File: config.mk
export PLATFORM = ihp-sg13g2
export DESIGN_NAME = operand_fetch_flat
export DESIGN_NICKNAME = d
export VERILOG_FILES = /design/src/rtl/pipeline_pkg.sv /design/src/rtl/operand_fetch_if.sv /design/src/rtl/reg_scoreboard.sv /design/src/rtl/operand_fetch.sv /design/src/flat_wrapper.sv
export SDC_FILE = /design/constraint.sdc
export NUM_CORES = 1
export LEC_CHECK = 0
export BUFFER_PORTS_ARGS = -buffer_cell sg13g2_buf_2
export CORE_MARGIN = 20
export CORE_UTILIZATION = 40
export CTS_CLUSTER_DIAMETER = 80
export DETAILED_ROUTE_END_ITERATION = 8
export GPL_ROUTABILITY_DRIVEN = 1
export PLACE_DENSITY = 0.71
export RECOVER_POWER = 100
export SKIP_LAST_GASP = 1
export SLEW_MARGIN = 30
export SYNTH_ARGS = -nofsm -noshare
export SYNTH_HDL_FRONTEND = slang
export SYNTH_HIERARCHICAL = 1
export SYNTH_SLANG_ARGS = --single-unit
File: constraint.sdc
create_clock -name clk -period 5.75 [get_ports clk]
set_input_delay 0.8625 -clock clk [delete_from_list [all_inputs] [get_ports clk]]
set_output_delay 0.8625 -clock clk [all_outputs]
set_load 0.02 [all_outputs]
File: src/rtl/pipeline_pkg.sv
// ============================================================================
// Module      : pipeline_pkg
// Description : Shared widths, decoded-instruction record and slot state
//               encoding for the decode-to-execute operand stage.
// Revision    : 1.0 - initial release
// ============================================================================
`default_nettype none

package pipeline_pkg;

    localparam int DATA_W   = 32;
    localparam int ADDR_W   = 5;
    localparam int NUM_REGS = 1 << ADDR_W;

    localparam logic [ADDR_W-1:0] REG_ZERO = '0;

    typedef struct packed {
        logic [ADDR_W-1:0] rs;
        logic [ADDR_W-1:0] rt;
        logic [ADDR_W-1:0] rd;
        logic              we;
    } decoded_instr_t;

    typedef enum logic [0:0] {
        F_EMPTY = 1'b0,
        F_HELD  = 1'b1
    } f_state_t;

endpackage

`default_nettype wire

File: src/rtl/operand_fetch_if.sv
// ============================================================================
// Module      : operand_fetch_if
// Description : Decode, execute, write-back and reg_file buses of the operand
//               fetch stage. master = operand_fetch, slave = its environment.
// Revision    : 1.0 - initial release
// ============================================================================
`default_nettype none

interface operand_fetch_if #(
    parameter int DATA_W = pipeline_pkg::DATA_W,
    parameter int ADDR_W = pipeline_pkg::ADDR_W
);
    localparam int NUM_REGS = 1 << ADDR_W;

    logic                id_valid;
    logic                id_ready;
    logic [ADDR_W-1:0]   id_rs;
    logic [ADDR_W-1:0]   id_rt;
    logic [ADDR_W-1:0]   id_rd;
    logic                id_we;

    logic                ex_valid;
    logic                ex_ready;
    logic [DATA_W-1:0]   ex_op1;
    logic [DATA_W-1:0]   ex_op2;
    logic [ADDR_W-1:0]   ex_rd;
    logic                ex_we;

    logic                wb_valid;
    logic [ADDR_W-1:0]   wb_reg;
    logic [DATA_W-1:0]   wb_data;

    logic [ADDR_W-1:0]   PR1;
    logic [ADDR_W-1:0]   PR2;
    logic [DATA_W-1:0]   RD1;
    logic [DATA_W-1:0]   RD2;
    logic                write;
    logic [ADDR_W-1:0]   WR;
    logic [DATA_W-1:0]   WD;

    logic [NUM_REGS-1:0] sb_pending;

    modport master (
        input  id_valid, id_rs, id_rt, id_rd, id_we,
        output id_ready,
        output ex_valid, ex_op1, ex_op2, ex_rd, ex_we,
        input  ex_ready,
        input  wb_valid, wb_reg, wb_data,
        output PR1, PR2,
        input  RD1, RD2,
        output write, WR, WD,
        output sb_pending
    );

    modport slave (
        output id_valid, id_rs, id_rt, id_rd, id_we,
        input  id_ready,
        input  ex_valid, ex_op1, ex_op2, ex_rd, ex_we,
        output ex_ready,
        output wb_valid, wb_reg, wb_data,
        input  PR1, PR2,
        output RD1, RD2,
        input  write, WR, WD,
        input  sb_pending
    );

endinterface

`default_nettype wire

File: src/rtl/reg_scoreboard.sv
// ============================================================================
// Module      : reg_scoreboard
// Description : One pending bit per register with three read-out ports.
//               Set beats clear on the same register; r0 is never pending.
// Revision    : 1.0 - initial release
// ============================================================================
`default_nettype none

module reg_scoreboard
    import pipeline_pkg::*;
(
    input  wire                 clk,
    input  wire                 rst,
    input  wire                 i_set_en,
    input  wire  [ADDR_W-1:0]   i_set_addr,
    input  wire                 i_clr_en,
    input  wire  [ADDR_W-1:0]   i_clr_addr,
    input  wire  [ADDR_W-1:0]   i_q0_addr,
    input  wire  [ADDR_W-1:0]   i_q1_addr,
    input  wire  [ADDR_W-1:0]   i_q2_addr,
    output logic                o_q0_pending,
    output logic                o_q1_pending,
    output logic                o_q2_pending,
    output logic [NUM_REGS-1:0] o_pending
);

    logic [NUM_REGS-1:0] w_pending;

    assign w_pending[0] = 1'b0;

    for (genvar gi = 1; gi < NUM_REGS; gi++) begin : g_entry
        logic r_bit;

        // A newly issued writer must stay visible even if an older write-back
        // to the same register retires in the same cycle.
        always_ff @(posedge clk or posedge rst) begin
            if (rst) begin
                r_bit <= 1'b0;
            end else if (i_set_en && (i_set_addr == ADDR_W'(gi))) begin
                r_bit <= 1'b1;
            end else if (i_clr_en && (i_clr_addr == ADDR_W'(gi))) begin
                r_bit <= 1'b0;
            end
        end

        assign w_pending[gi] = r_bit;
    end

    assign o_q0_pending = w_pending[i_q0_addr];
    assign o_q1_pending = w_pending[i_q1_addr];
    assign o_q2_pending = w_pending[i_q2_addr];
    assign o_pending    = w_pending;

endmodule

`default_nettype wire

File: src/rtl/operand_fetch.sv
// ============================================================================
// Module      : operand_fetch
// Description : Decode-to-execute operand stage: reads reg_file, tracks
//               in-flight writers, stalls on RAW/WAW, bypasses write-back.
// Revision    : 1.0 - initial release
// ============================================================================
`default_nettype none

module operand_fetch
    import pipeline_pkg::*;
(
    input  wire             clk,
    input  wire             reset,
    operand_fetch_if.master bus
);

    f_state_t            r_f_state;
    f_state_t            w_f_state_nxt;
    decoded_instr_t      r_f;
    decoded_instr_t      w_f_nxt;
    decoded_instr_t      w_id_instr;

    logic                r_ex_valid;
    logic                r_ex_we;
    logic [ADDR_W-1:0]   r_ex_rd;
    logic [DATA_W-1:0]   r_ex_op1;
    logic [DATA_W-1:0]   r_ex_op2;

    logic                w_f_valid;
    logic                w_write;
    logic                w_hit_rs;
    logic                w_hit_rt;
    logic                w_hit_rd;
    logic                w_pend_rs;
    logic                w_pend_rt;
    logic                w_pend_rd;
    logic                w_raw1;
    logic                w_raw2;
    logic                w_waw;
    logic                w_stall;
    logic                w_issue;
    logic                w_id_ready;
    logic                w_accept;
    logic                w_sb_set;
    logic [DATA_W-1:0]   w_op1;
    logic [DATA_W-1:0]   w_op2;
    logic [NUM_REGS-1:0] w_sb_pending;

    // Write port is a pure pass-through; r0 writes are suppressed.
    assign w_write   = bus.wb_valid && (bus.wb_reg != REG_ZERO);
    assign bus.write = w_write;
    assign bus.WR    = bus.wb_reg;
    assign bus.WD    = bus.wb_data;

    assign w_f_valid = (r_f_state == F_HELD);
    assign bus.PR1   = w_f_valid ? r_f.rs : REG_ZERO;
    assign bus.PR2   = w_f_valid ? r_f.rt : REG_ZERO;

    assign w_hit_rs  = w_write && (bus.wb_reg == r_f.rs);
    assign w_hit_rt  = w_write && (bus.wb_reg == r_f.rt);
    assign w_hit_rd  = w_write && (bus.wb_reg == r_f.rd);

    // A pending source whose write-back is on the bus right now is not a
    // hazard: the bypass below supplies the value at the same edge.
    assign w_raw1  = w_pend_rs && (r_f.rs != REG_ZERO) && !w_hit_rs;
    assign w_raw2  = w_pend_rt && (r_f.rt != REG_ZERO) && !w_hit_rt;
    assign w_waw   = r_f.we && (r_f.rd != REG_ZERO) && w_pend_rd && !w_hit_rd;
    assign w_stall = w_raw1 || w_raw2 || w_waw;

    assign w_op1 = w_hit_rs ? bus.wb_data : bus.RD1;
    assign w_op2 = w_hit_rt ? bus.wb_data : bus.RD2;

    assign w_issue    = w_f_valid && !w_stall && (!r_ex_valid || bus.ex_ready);
    assign w_id_ready = !w_f_valid || w_issue;
    assign w_accept   = bus.id_valid && w_id_ready;
    assign w_sb_set   = w_issue && r_f.we && (r_f.rd != REG_ZERO);

    assign w_id_instr = '{rs: bus.id_rs, rt: bus.id_rt, rd: bus.id_rd, we: bus.id_we};

    reg_scoreboard u_scoreboard (
        .clk          (clk),
        .rst          (reset),
        .i_set_en     (w_sb_set),
        .i_set_addr   (r_f.rd),
        .i_clr_en     (w_write),
        .i_clr_addr   (bus.wb_reg),
        .i_q0_addr    (r_f.rs),
        .i_q1_addr    (r_f.rt),
        .i_q2_addr    (r_f.rd),
        .o_q0_pending (w_pend_rs),
        .o_q1_pending (w_pend_rt),
        .o_q2_pending (w_pend_rd),
        .o_pending    (w_sb_pending)
    );

    always_comb begin
        w_f_state_nxt = r_f_state;
        w_f_nxt       = r_f;
        case (r_f_state)
            F_EMPTY: begin
                if (w_accept) begin
                    w_f_state_nxt = F_HELD;
                    w_f_nxt       = w_id_instr;
                end
            end
            F_HELD: begin
                if (w_accept) begin
                    w_f_nxt = w_id_instr;
                end else if (w_issue) begin
                    w_f_state_nxt = F_EMPTY;
                    w_f_nxt       = '0;
                end
            end
            default: begin
                w_f_state_nxt = F_EMPTY;
                w_f_nxt       = '0;
            end
        endcase
    end

    always_ff @(posedge clk or posedge reset) begin
        if (reset) begin
            r_f_state <= F_EMPTY;
            r_f       <= '0;
        end else begin
            r_f_state <= w_f_state_nxt;
            r_f       <= w_f_nxt;
        end
    end

    // EX holds its contents while execute back-pressures.
    always_ff @(posedge clk or posedge reset) begin
        if (reset) begin
            r_ex_valid <= 1'b0;
            r_ex_we    <= 1'b0;
            r_ex_rd    <= '0;
            r_ex_op1   <= '0;
            r_ex_op2   <= '0;
        end else if (w_issue) begin
            r_ex_valid <= 1'b1;
            r_ex_we    <= r_f.we;
            r_ex_rd    <= r_f.rd;
            r_ex_op1   <= w_op1;
            r_ex_op2   <= w_op2;
        end else if (bus.ex_ready) begin
            r_ex_valid <= 1'b0;
        end
    end

    assign bus.id_ready   = w_id_ready;
    assign bus.ex_valid   = r_ex_valid;
    assign bus.ex_we      = r_ex_we;
    assign bus.ex_rd      = r_ex_rd;
    assign bus.ex_op1     = r_ex_op1;
    assign bus.ex_op2     = r_ex_op2;
    assign bus.sb_pending = w_sb_pending;

endmodule

`default_nettype wire
File: src/flat_wrapper.sv
// flat-port wrapper written by rule: the top's interface ports become plain ports
module operand_fetch_flat import pipeline_pkg::*;
  (clk, reset, bus_id_valid, bus_id_rs, bus_id_rt, bus_id_rd, bus_id_we, bus_id_ready, bus_ex_valid, bus_ex_op1, bus_ex_op2, bus_ex_rd, bus_ex_we, bus_ex_ready, bus_wb_valid, bus_wb_reg, bus_wb_data, bus_PR1, bus_PR2, bus_RD1, bus_RD2, bus_write, bus_WR, bus_WD, bus_sb_pending);
  operand_fetch_if bus_i ();
  input  wire clk;
  input  wire reset;
  input wire logic [$bits(bus_i.id_valid)-1:0] bus_id_valid;
  input wire logic [$bits(bus_i.id_rs)-1:0] bus_id_rs;
  input wire logic [$bits(bus_i.id_rt)-1:0] bus_id_rt;
  input wire logic [$bits(bus_i.id_rd)-1:0] bus_id_rd;
  input wire logic [$bits(bus_i.id_we)-1:0] bus_id_we;
  output wire logic [$bits(bus_i.id_ready)-1:0] bus_id_ready;
  output wire logic [$bits(bus_i.ex_valid)-1:0] bus_ex_valid;
  output wire logic [$bits(bus_i.ex_op1)-1:0] bus_ex_op1;
  output wire logic [$bits(bus_i.ex_op2)-1:0] bus_ex_op2;
  output wire logic [$bits(bus_i.ex_rd)-1:0] bus_ex_rd;
  output wire logic [$bits(bus_i.ex_we)-1:0] bus_ex_we;
  input wire logic [$bits(bus_i.ex_ready)-1:0] bus_ex_ready;
  input wire logic [$bits(bus_i.wb_valid)-1:0] bus_wb_valid;
  input wire logic [$bits(bus_i.wb_reg)-1:0] bus_wb_reg;
  input wire logic [$bits(bus_i.wb_data)-1:0] bus_wb_data;
  output wire logic [$bits(bus_i.PR1)-1:0] bus_PR1;
  output wire logic [$bits(bus_i.PR2)-1:0] bus_PR2;
  input wire logic [$bits(bus_i.RD1)-1:0] bus_RD1;
  input wire logic [$bits(bus_i.RD2)-1:0] bus_RD2;
  output wire logic [$bits(bus_i.write)-1:0] bus_write;
  output wire logic [$bits(bus_i.WR)-1:0] bus_WR;
  output wire logic [$bits(bus_i.WD)-1:0] bus_WD;
  output wire logic [$bits(bus_i.sb_pending)-1:0] bus_sb_pending;
  assign bus_i.id_valid = bus_id_valid;
  assign bus_i.id_rs = bus_id_rs;
  assign bus_i.id_rt = bus_id_rt;
  assign bus_i.id_rd = bus_id_rd;
  assign bus_i.id_we = bus_id_we;
  assign bus_id_ready = bus_i.id_ready;
  assign bus_ex_valid = bus_i.ex_valid;
  assign bus_ex_op1 = bus_i.ex_op1;
  assign bus_ex_op2 = bus_i.ex_op2;
  assign bus_ex_rd = bus_i.ex_rd;
  assign bus_ex_we = bus_i.ex_we;
  assign bus_i.ex_ready = bus_ex_ready;
  assign bus_i.wb_valid = bus_wb_valid;
  assign bus_i.wb_reg = bus_wb_reg;
  assign bus_i.wb_data = bus_wb_data;
  assign bus_PR1 = bus_i.PR1;
  assign bus_PR2 = bus_i.PR2;
  assign bus_i.RD1 = bus_RD1;
  assign bus_i.RD2 = bus_RD2;
  assign bus_write = bus_i.write;
  assign bus_WR = bus_i.WR;
  assign bus_WD = bus_i.WD;
  assign bus_sb_pending = bus_i.sb_pending;
  operand_fetch u_core (.clk(clk), .reset(reset), .bus(bus_i));
endmodule
==> results_dict.tcl, run 1 <==
set metrics [dict create \
    status "complete, but fails checks" \
    violations "max-fanout violations" \
    fin_hold_ws_ns 0.312 \
    cts_tree "done" \
    first_pass_iters 4 \
    synth_nets 787 \
    drv_slew 0 \
    taps 0 \
    clock_skew_ns 0.00697 \
    start_util_pct 41.4 \
    cts_buffers 49 \
    max_cap_violations 0 \
    drt_iter0_drc 341 \
    hold_start "u_core/bus.ex_op1[15]" \
    post_synth.cell_area_avg_um2 19.3 \
    synth_flop_cell "dfrbpq_1" \
    drc_errors 0 \
    die_x_um 219 \
    viasPerCell 6.33 \
    vias 6071 \
    hold_viol 0 \
    whs_endpoint "u_core/bus.ex_op1[15]" \
    reg2reg_from "u_core/r_f[7]" \
    grt_use_total_pct 8.96 \
    die_h_um 219 \
    clock_path_buffers 3 \
    clk_pin_slew_worst_paths_ns 0.02 \
    ctsResizeCount 0 \
    synth_seq_area_share_pct 45.4 \
    setup_viol 0 \
    nets 1074 \
    rows 46 \
    powerDensity_nw_per_um2 300 \
    grt_max_degree 17 \
    fin_crit_ns 3.31 \
    antenna_found_initial 0 \
    fanout_violations 1 \
    critPathKind "flop to output pin" \
    cts_num_sinks 119 \
    worst_slack_ns 2.44 \
    dp_slack_ns 2.44 \
    worst-path-max-fanout 8 \
    synthDistinctLibCells 37 \
    cts_setup_buffers 0 \
    leakage_nw 1050 \
    reg2regPathDepth 14 \
    wl_per_cell_um 34.6 \
    gp_congestion 0.610 \
    crit_path_start_kind "flop" \
    rrSetupSlack_ns 2.47 \
    htree_levels 5 \
    worstReg2RegEnd "u_core/bus.ex_op1[5]" \
    cp-startpoint "u_core/r_f[3]" \
    fp.coreArea_um2 31000 \
    max_slew_margin_pct 84.1 \
    grt_pass1_wl_mm 48.1 \
    die_area_um2 48000 \
    synthToLayoutAreaGrowth_pct 25.2 \
    final.setup.tns_ns 0 \
    ir_drop_mv 3.25 \
    detail-route-antenna-nets 0 \
    fmax_ghz 0.303 \
    worstHoldPathCells 1 \
    grt_overflow 0 \
    root_buffer "buf_8" \
    tightest_slew_ns 0.398 \
    worst_ep_required_time_ns 4.89 \
    io_pins 274 \
    rsz0062_at_grt "no" \
    clock_latency_ns 0.37 \
    power_mw 4.83 \
    routed_wirelength_mm 33.2 \
    fin_util_pct 51.8 \
    cts_hold_buf 0 \
    diodes 0 \
    finalCritPeriodShare_pct 57.5 \
    netlist_instances 665 \
    drive_above_1_share_pct 17.8 \
    ys_ff_latch 119 \
    io_buffers 272 \
    holdCritPathClass "flop to flop" \
    synth_area_um2 12800 \
    ys_warn_count 5 \
    first_global_vias 6349 \
    worst_setup_path_end_kind "output pin" \
    dpl.hpwl_mm 26.7 \
    cp.arrival_ns 2.44 \
]
==> synthesized netlist by cell type (9+ instances only) <==
cell	number	area share, %
mux2_1	143	20
dfrbpq_1	119	45
o21ai_1	96	6.8
buf_1	78	4.4
nand2_1	26	1.5
and2_1	25	1.8
mux4_1	20	5.9
inv_1	14	0.59
nor2_1	12	0.68
nor2b_1	12	0.85
xor2_1	11	1.2
buf_2	10	0.71
or2_1	10	0.71
nand2b_1	9	0.64
nand3_1	9	0.64
==> stage by stage <==
| stage | area, um^2 | std cells |
|---|---|---|
| 6_report | 16100 | 959 |
| 5_1_grt | 16100 | 959 |
| 4_1_cts | 16400 | 959 |
| 3_5_place_dp | 14800 | 901 |
| 3_3_place_gp | 14800 | 901 |
| 2_1_floorplan | 12800 | 665 |
==> worst max-delay path by stage <==
stage | end | slack (ns) | cells after the start
2_1_floorplan | bus_id_ready | 3.08 | 7
3_3_place_gp | u_core/bus.ex_op2[0] | 2.57 | 12
3_5_place_dp | u_core/bus.ex_op2[0] | 2.44 | 12
4_1_cts | u_core/bus.ex_op1[5] | 2.66 | 14
5_1_grt | bus_id_ready | 2.25 | 11
6_report | bus_id_ready | 2.44 | 10
==> worst max-delay path, stage by stage (launching register included) <==
cell	delay [ns]
dfrbpq_1	0.30
buf_1	0.26
mux4_1	0.29
mux2_1	0.13
nand3_1	0.06
nand4_1	0.16
and2_1	0.12
a21oi_1	0.22
a21oi_1	0.31
inv_1	0.08
buf_1	0.14
==> state kept, by name (all words and copies together), names as in the netlist <==
| register | count |
|---|---|
| u_core/r_f_state | 1 |
| u_core/r_f | 16 |
| u_core/bus.ex_rd | 5 |
| u_core/bus.ex_we | 1 |
| u_core/bus.ex_op1 | 32 |
| u_core/u_scoreboard/g_entry.r_bit | 31 |
| u_core/bus.ex_valid | 1 |
| u_core/bus.ex_op2 | 32 |
==> where the power goes <==
| part | internal (mW) | switching, mW |
|---|---|---|
| Combinational | 0.866 | 0.913 |
| Sequential | 1.68 | 0.211 |
| Clock | 0.828 | 0.330 |
| Total | 3.37 | 1.45 |
==> logic make-up (layout without fill, tap and decap cells) <==
kind of cell              count (synthesis)  after routing  synth area share, %
AOI/OAI and AO/OA                       115            115                 8.55
muxes                                   164            164                 26.3
other                                     1              1               0.0565
xor gates and xnor gates                 13             13                 1.47
and+or+nand+nor                         137            137                 10.1
buffers and inverters                   116            410                 8.10
DFF                                     119            119                 45.4
==> final cells by class <==
class / instances / area, um^2
clock inverter: 9 / 49.0
sequential: 119 / 5830
fill: 1763 / 15000
multi-input combinational: 429 / 5930
timing repair buffer: 338 / 2670
clock buffer: 49 / 1500
inverter: 14 / 76.2
tie: 1 / 7.26
==> layout by cell type, fill, tap and decap left out, drive strengths merged <==
cell,count
a21o,3
a21oi,9
a221oi,5
a22oi,2
and2,25
and3,1
and4,7
buf,387
dfrbpq,119
inv,23
mux2,144
mux4,20
nand2,27
nand2b,9
nand3,9
nand3b,6
nand4,8
nor2,13
nor2b,12
nor3,1
nor4,4
o21ai,96
or2,10
or4,5
tielo,1
xnor2,2
xor2,11
==> per-layer routing <==
layer   vias up  track usage [%]  routed length, um
Metal5        -                0                  0
Metal4        0           0.0367                646
Metal3      126             15.0              15600
Metal2     2920             21.5              16900
Metal1     3025                -                  -
Note: power is estimated with default switching activity, not from simulation.
==> inputs of run 2 (changes only) <==
ABC_AREA = 1   (was not set)
PLACE_DENSITY = 0.7   (was 0.71)
clock period = 3.1 ns   (was 5.75 ns; I/O delays follow)
==> run 2 against run 1 <==
Net effect: register-to-register slack lost 1.9 ns; non-clock buffer count grew 37; the flow still finishes with violations (max-fanout violations); largest power group unchanged; cell count grew 43%; sequential share of layout area shrank 1.8 points; critical path type unchanged; routed wire length grew 11%; global-route usage grew 0.51 points; highest routed layer unchanged; critical path depth grew 6; largest cell class unchanged; worst hold slack lost 0.048 ns.
==> results_dict.tcl, run 2 <==
set metrics [dict create \
    status "complete, but fails checks" \
    violations "max-fanout violations" \
    synth_most_common_cell "nand2_1" \
    dpl_cell_area_um2 15700 \
    ctsResizeCount 0 \
    detail-route-antenna-nets 0 \
    cts_num_sinks 119 \
    grt_max_degree 17 \
    max_slew_margin_pct 87.4 \
    ys_ff_latch 119 \
    root_buffer "buf_8" \
    dp_slack_ns 0.617 \
    synthDistinctLibCells 27 \
    holdCritPathClass "primary input to flop" \
    final_common_cell "nand2_1" \
    synth_seq_area_share_pct 42.7 \
    final.setup.tns_ns 0 \
    finalCritPeriodShare_pct 82.8 \
    die_area_um2 50500 \
    nets 1490 \
    p_switching_mw 3.04 \
    crit_path_start_kind "flop" \
    synth.area.top_cells "dfrbpq_1, nand2_1, o21ai_1" \
    combPwrFrac_pct 35.7 \
    ys_warn_count 5 \
    viasPerCell 5.69 \
    gp_congestion 0.648 \
    hold_start "bus_ex_ready" \
    drv_slew 0 \
    cellInternalPower_mw 5.65 \
    fmax_ghz 0.390 \
    ir_drop_mv 13.7 \
    cts_setup_buffers 0 \
    synth_nets 1184 \
    die_x_um 225 \
    taps 0 \
    rsz0062_at_grt "no" \
    io_pins 274 \
    synthTopCellsByCount "nand2_1, o21ai_1, dfrbpq_1, nand3_1, inv_1" \
    wl_per_cell_um 26.8 \
    htree_levels 5 \
    start_util_pct 40.8 \
    netlist_instances 1062 \
    rows 48 \
    cp.arrival_ns 2.10 \
    synth_flop_cell "dfrbpq_1" \
    drt_iter0_drc 405 \
    setup_viol 0 \
    synth_top_cell_area_share_pct 42.7 \
    drc_errors 0 \
    pwr-share-clk_pct 24.6 \
    synth_area_um2 13700 \
    fill_cells 2122 \
    dpl.hpwl_mm 30.7 \
    diodes 0 \
    post_synth.cell_area_avg_um2 12.9 \
    cts_tree "done" \
    final_area_um2 16900 \
    powerDensity_nw_per_um2 513 \
    cts_buffers 49 \
    worst_ep_required_time_ns 2.63 \
    critPathKind "flop to output pin" \
    clk_pin_slew_worst_paths_ns 0.02 \
    fin_util_pct 50.6 \
    first_global_vias 7797 \
    grt_pass1_wl_mm 54.7 \
    worst_setup_path_end_kind "output pin" \
    seqPwrFrac_pct 39.7 \
    grt_use_total_pct 9.48 \
    switching_share_pct 34.9 \
    leakage_nw 1100 \
    cts_hold_buf 0 \
    antenna_found_initial 0 \
    vias 7821 \
    tightest_slew_ns 0.316 \
    io_buffers 272 \
    max_cap_violations 0 \
    reg2reg_from "u_core/r_f[13]" \
    synthToLayoutAreaGrowth_pct 24.0 \
    clock_latency_ns 0.37 \
    yosysTopAreaCell "dfrbpq_1" \
    fp.coreArea_um2 33400 \
    fin_crit_ns 2.57 \
    worst-path-max-fanout 8 \
    final_cell_mix "nand2_1, buf_1, o21ai_1" \
    drive_above_1_share_pct 13.7 \
    die_h_um 225 \
    routed_wirelength_mm 36.9 \
    hold_viol 0 \
    clock_skew_ns 0.00634 \
    grt_overflow 0 \
    fanout_violations 1 \
    cp-startpoint "u_core/r_f[13]" \
    first_pass_iters 4 \
    clock_path_buffers 3 \
    worst_slack_ns 0.533 \
]
## run 2: cell count changes after synthesis, sizes merged, moves of 24 or more
cell   change
a21oi     +28
mux2     -144
nand3    +100
nor2      +41
nor3      +38
o21ai     +42
nand2    +263
and2      -24
inv       +94
## run 2: area by class of cell
| type | count | area [um^2] | share of cell area [%] |
|---|---|---|---|
| timing repair buffer | 375 | 2940 | 17.4 |
| sequential | 119 | 5830 | 34.4 |
| inverter | 108 | 610 | 3.60 |
| clock buffer | 49 | 1500 | 8.89 |
| clock inverter | 9 | 49.0 | 0.289 |
| multi-input combinational | 714 | 5990 | 35.4 |
| tie | 1 | 7.26 | 0.0429 |
## run 2: routing by layer
layer / routed length [um] / track usage (%)
Metal5: 0 / 0
Metal3: 17900 / 16.5
Metal4: 1230 / 0.0345
Metal2: 17700 / 21.9
## run 2: power groups by stage
stage          clock network (mW)  logic (mW)  registers, mW
2_1_floorplan                   0        2.13           3.61
3_3_place_gp                    0        3.17           3.47
3_5_place_dp                    0        3.24           3.46
4_1_cts                      2.16        3.24           3.46
5_1_grt                      2.25        3.48           3.51
6_report                     2.14        3.10           3.45
## run 2: final timing paths
kind	slack, ns	to	cells after the start
worst max-delay path	0.53	bus_id_ready	16
worst min-delay path	0.26	u_core/bus.ex_valid	2
worst max register to register	0.57	u_core/u_scoreboard/g_entry[5].r_bit	19
worst min register to register	0.28	u_core/bus.ex_op1[10]	2
max in group asynchronous	1.93	u_core/r_f[12]	5
min in group asynchronous	0.39	u_core/u_scoreboard/g_entry[20].r_bit	2
## run 2: cell families (layout without fill, tap and decap cells)
family | Yosys count | count (layout) | share of synthesized area, %
and+or+nand+nor | 524 | 524 | 30.7
buffers and inverters | 228 | 541 | 13.3
AOI/OAI and AO/OA | 175 | 175 | 11.6
DFF | 119 | 119 | 42.7
xor gates and xnor gates | 15 | 15 | 1.59
other | 1 | 1 | 0.0531
## run 2: per-stage QoR
stage / hold slack (ns) / std cells / total power [mW]
5_1_grt: 0.243 / 1375 / 9.23
6_report: 0.264 / 1375 / 8.69
3_3_place_gp: 0.276 / 1317 / 6.64
2_1_floorplan: 0.275 / 1062 / 5.74
4_1_cts: 0.241 / 1375 / 8.86
3_5_place_dp: 0.283 / 1317 / 6.70
## run 2: worst max-delay path, stage by stage (launching register included)
cell and delay [ns]:
dfrbpq_1 0.26, buf_1 0.16, inv_1 0.11, buf_1 0.16
nand2_1 0.06, nand3_1 0.11, nand3_1 0.07, nand3_1 0.09
nand2_1 0.05, nand2_1 0.05, nand2_1 0.04, inv_1 0.03
a21oi_1 0.07, a21oi_1 0.09, nand2_1 0.13, nand2_1 0.12
buf_1 0.14
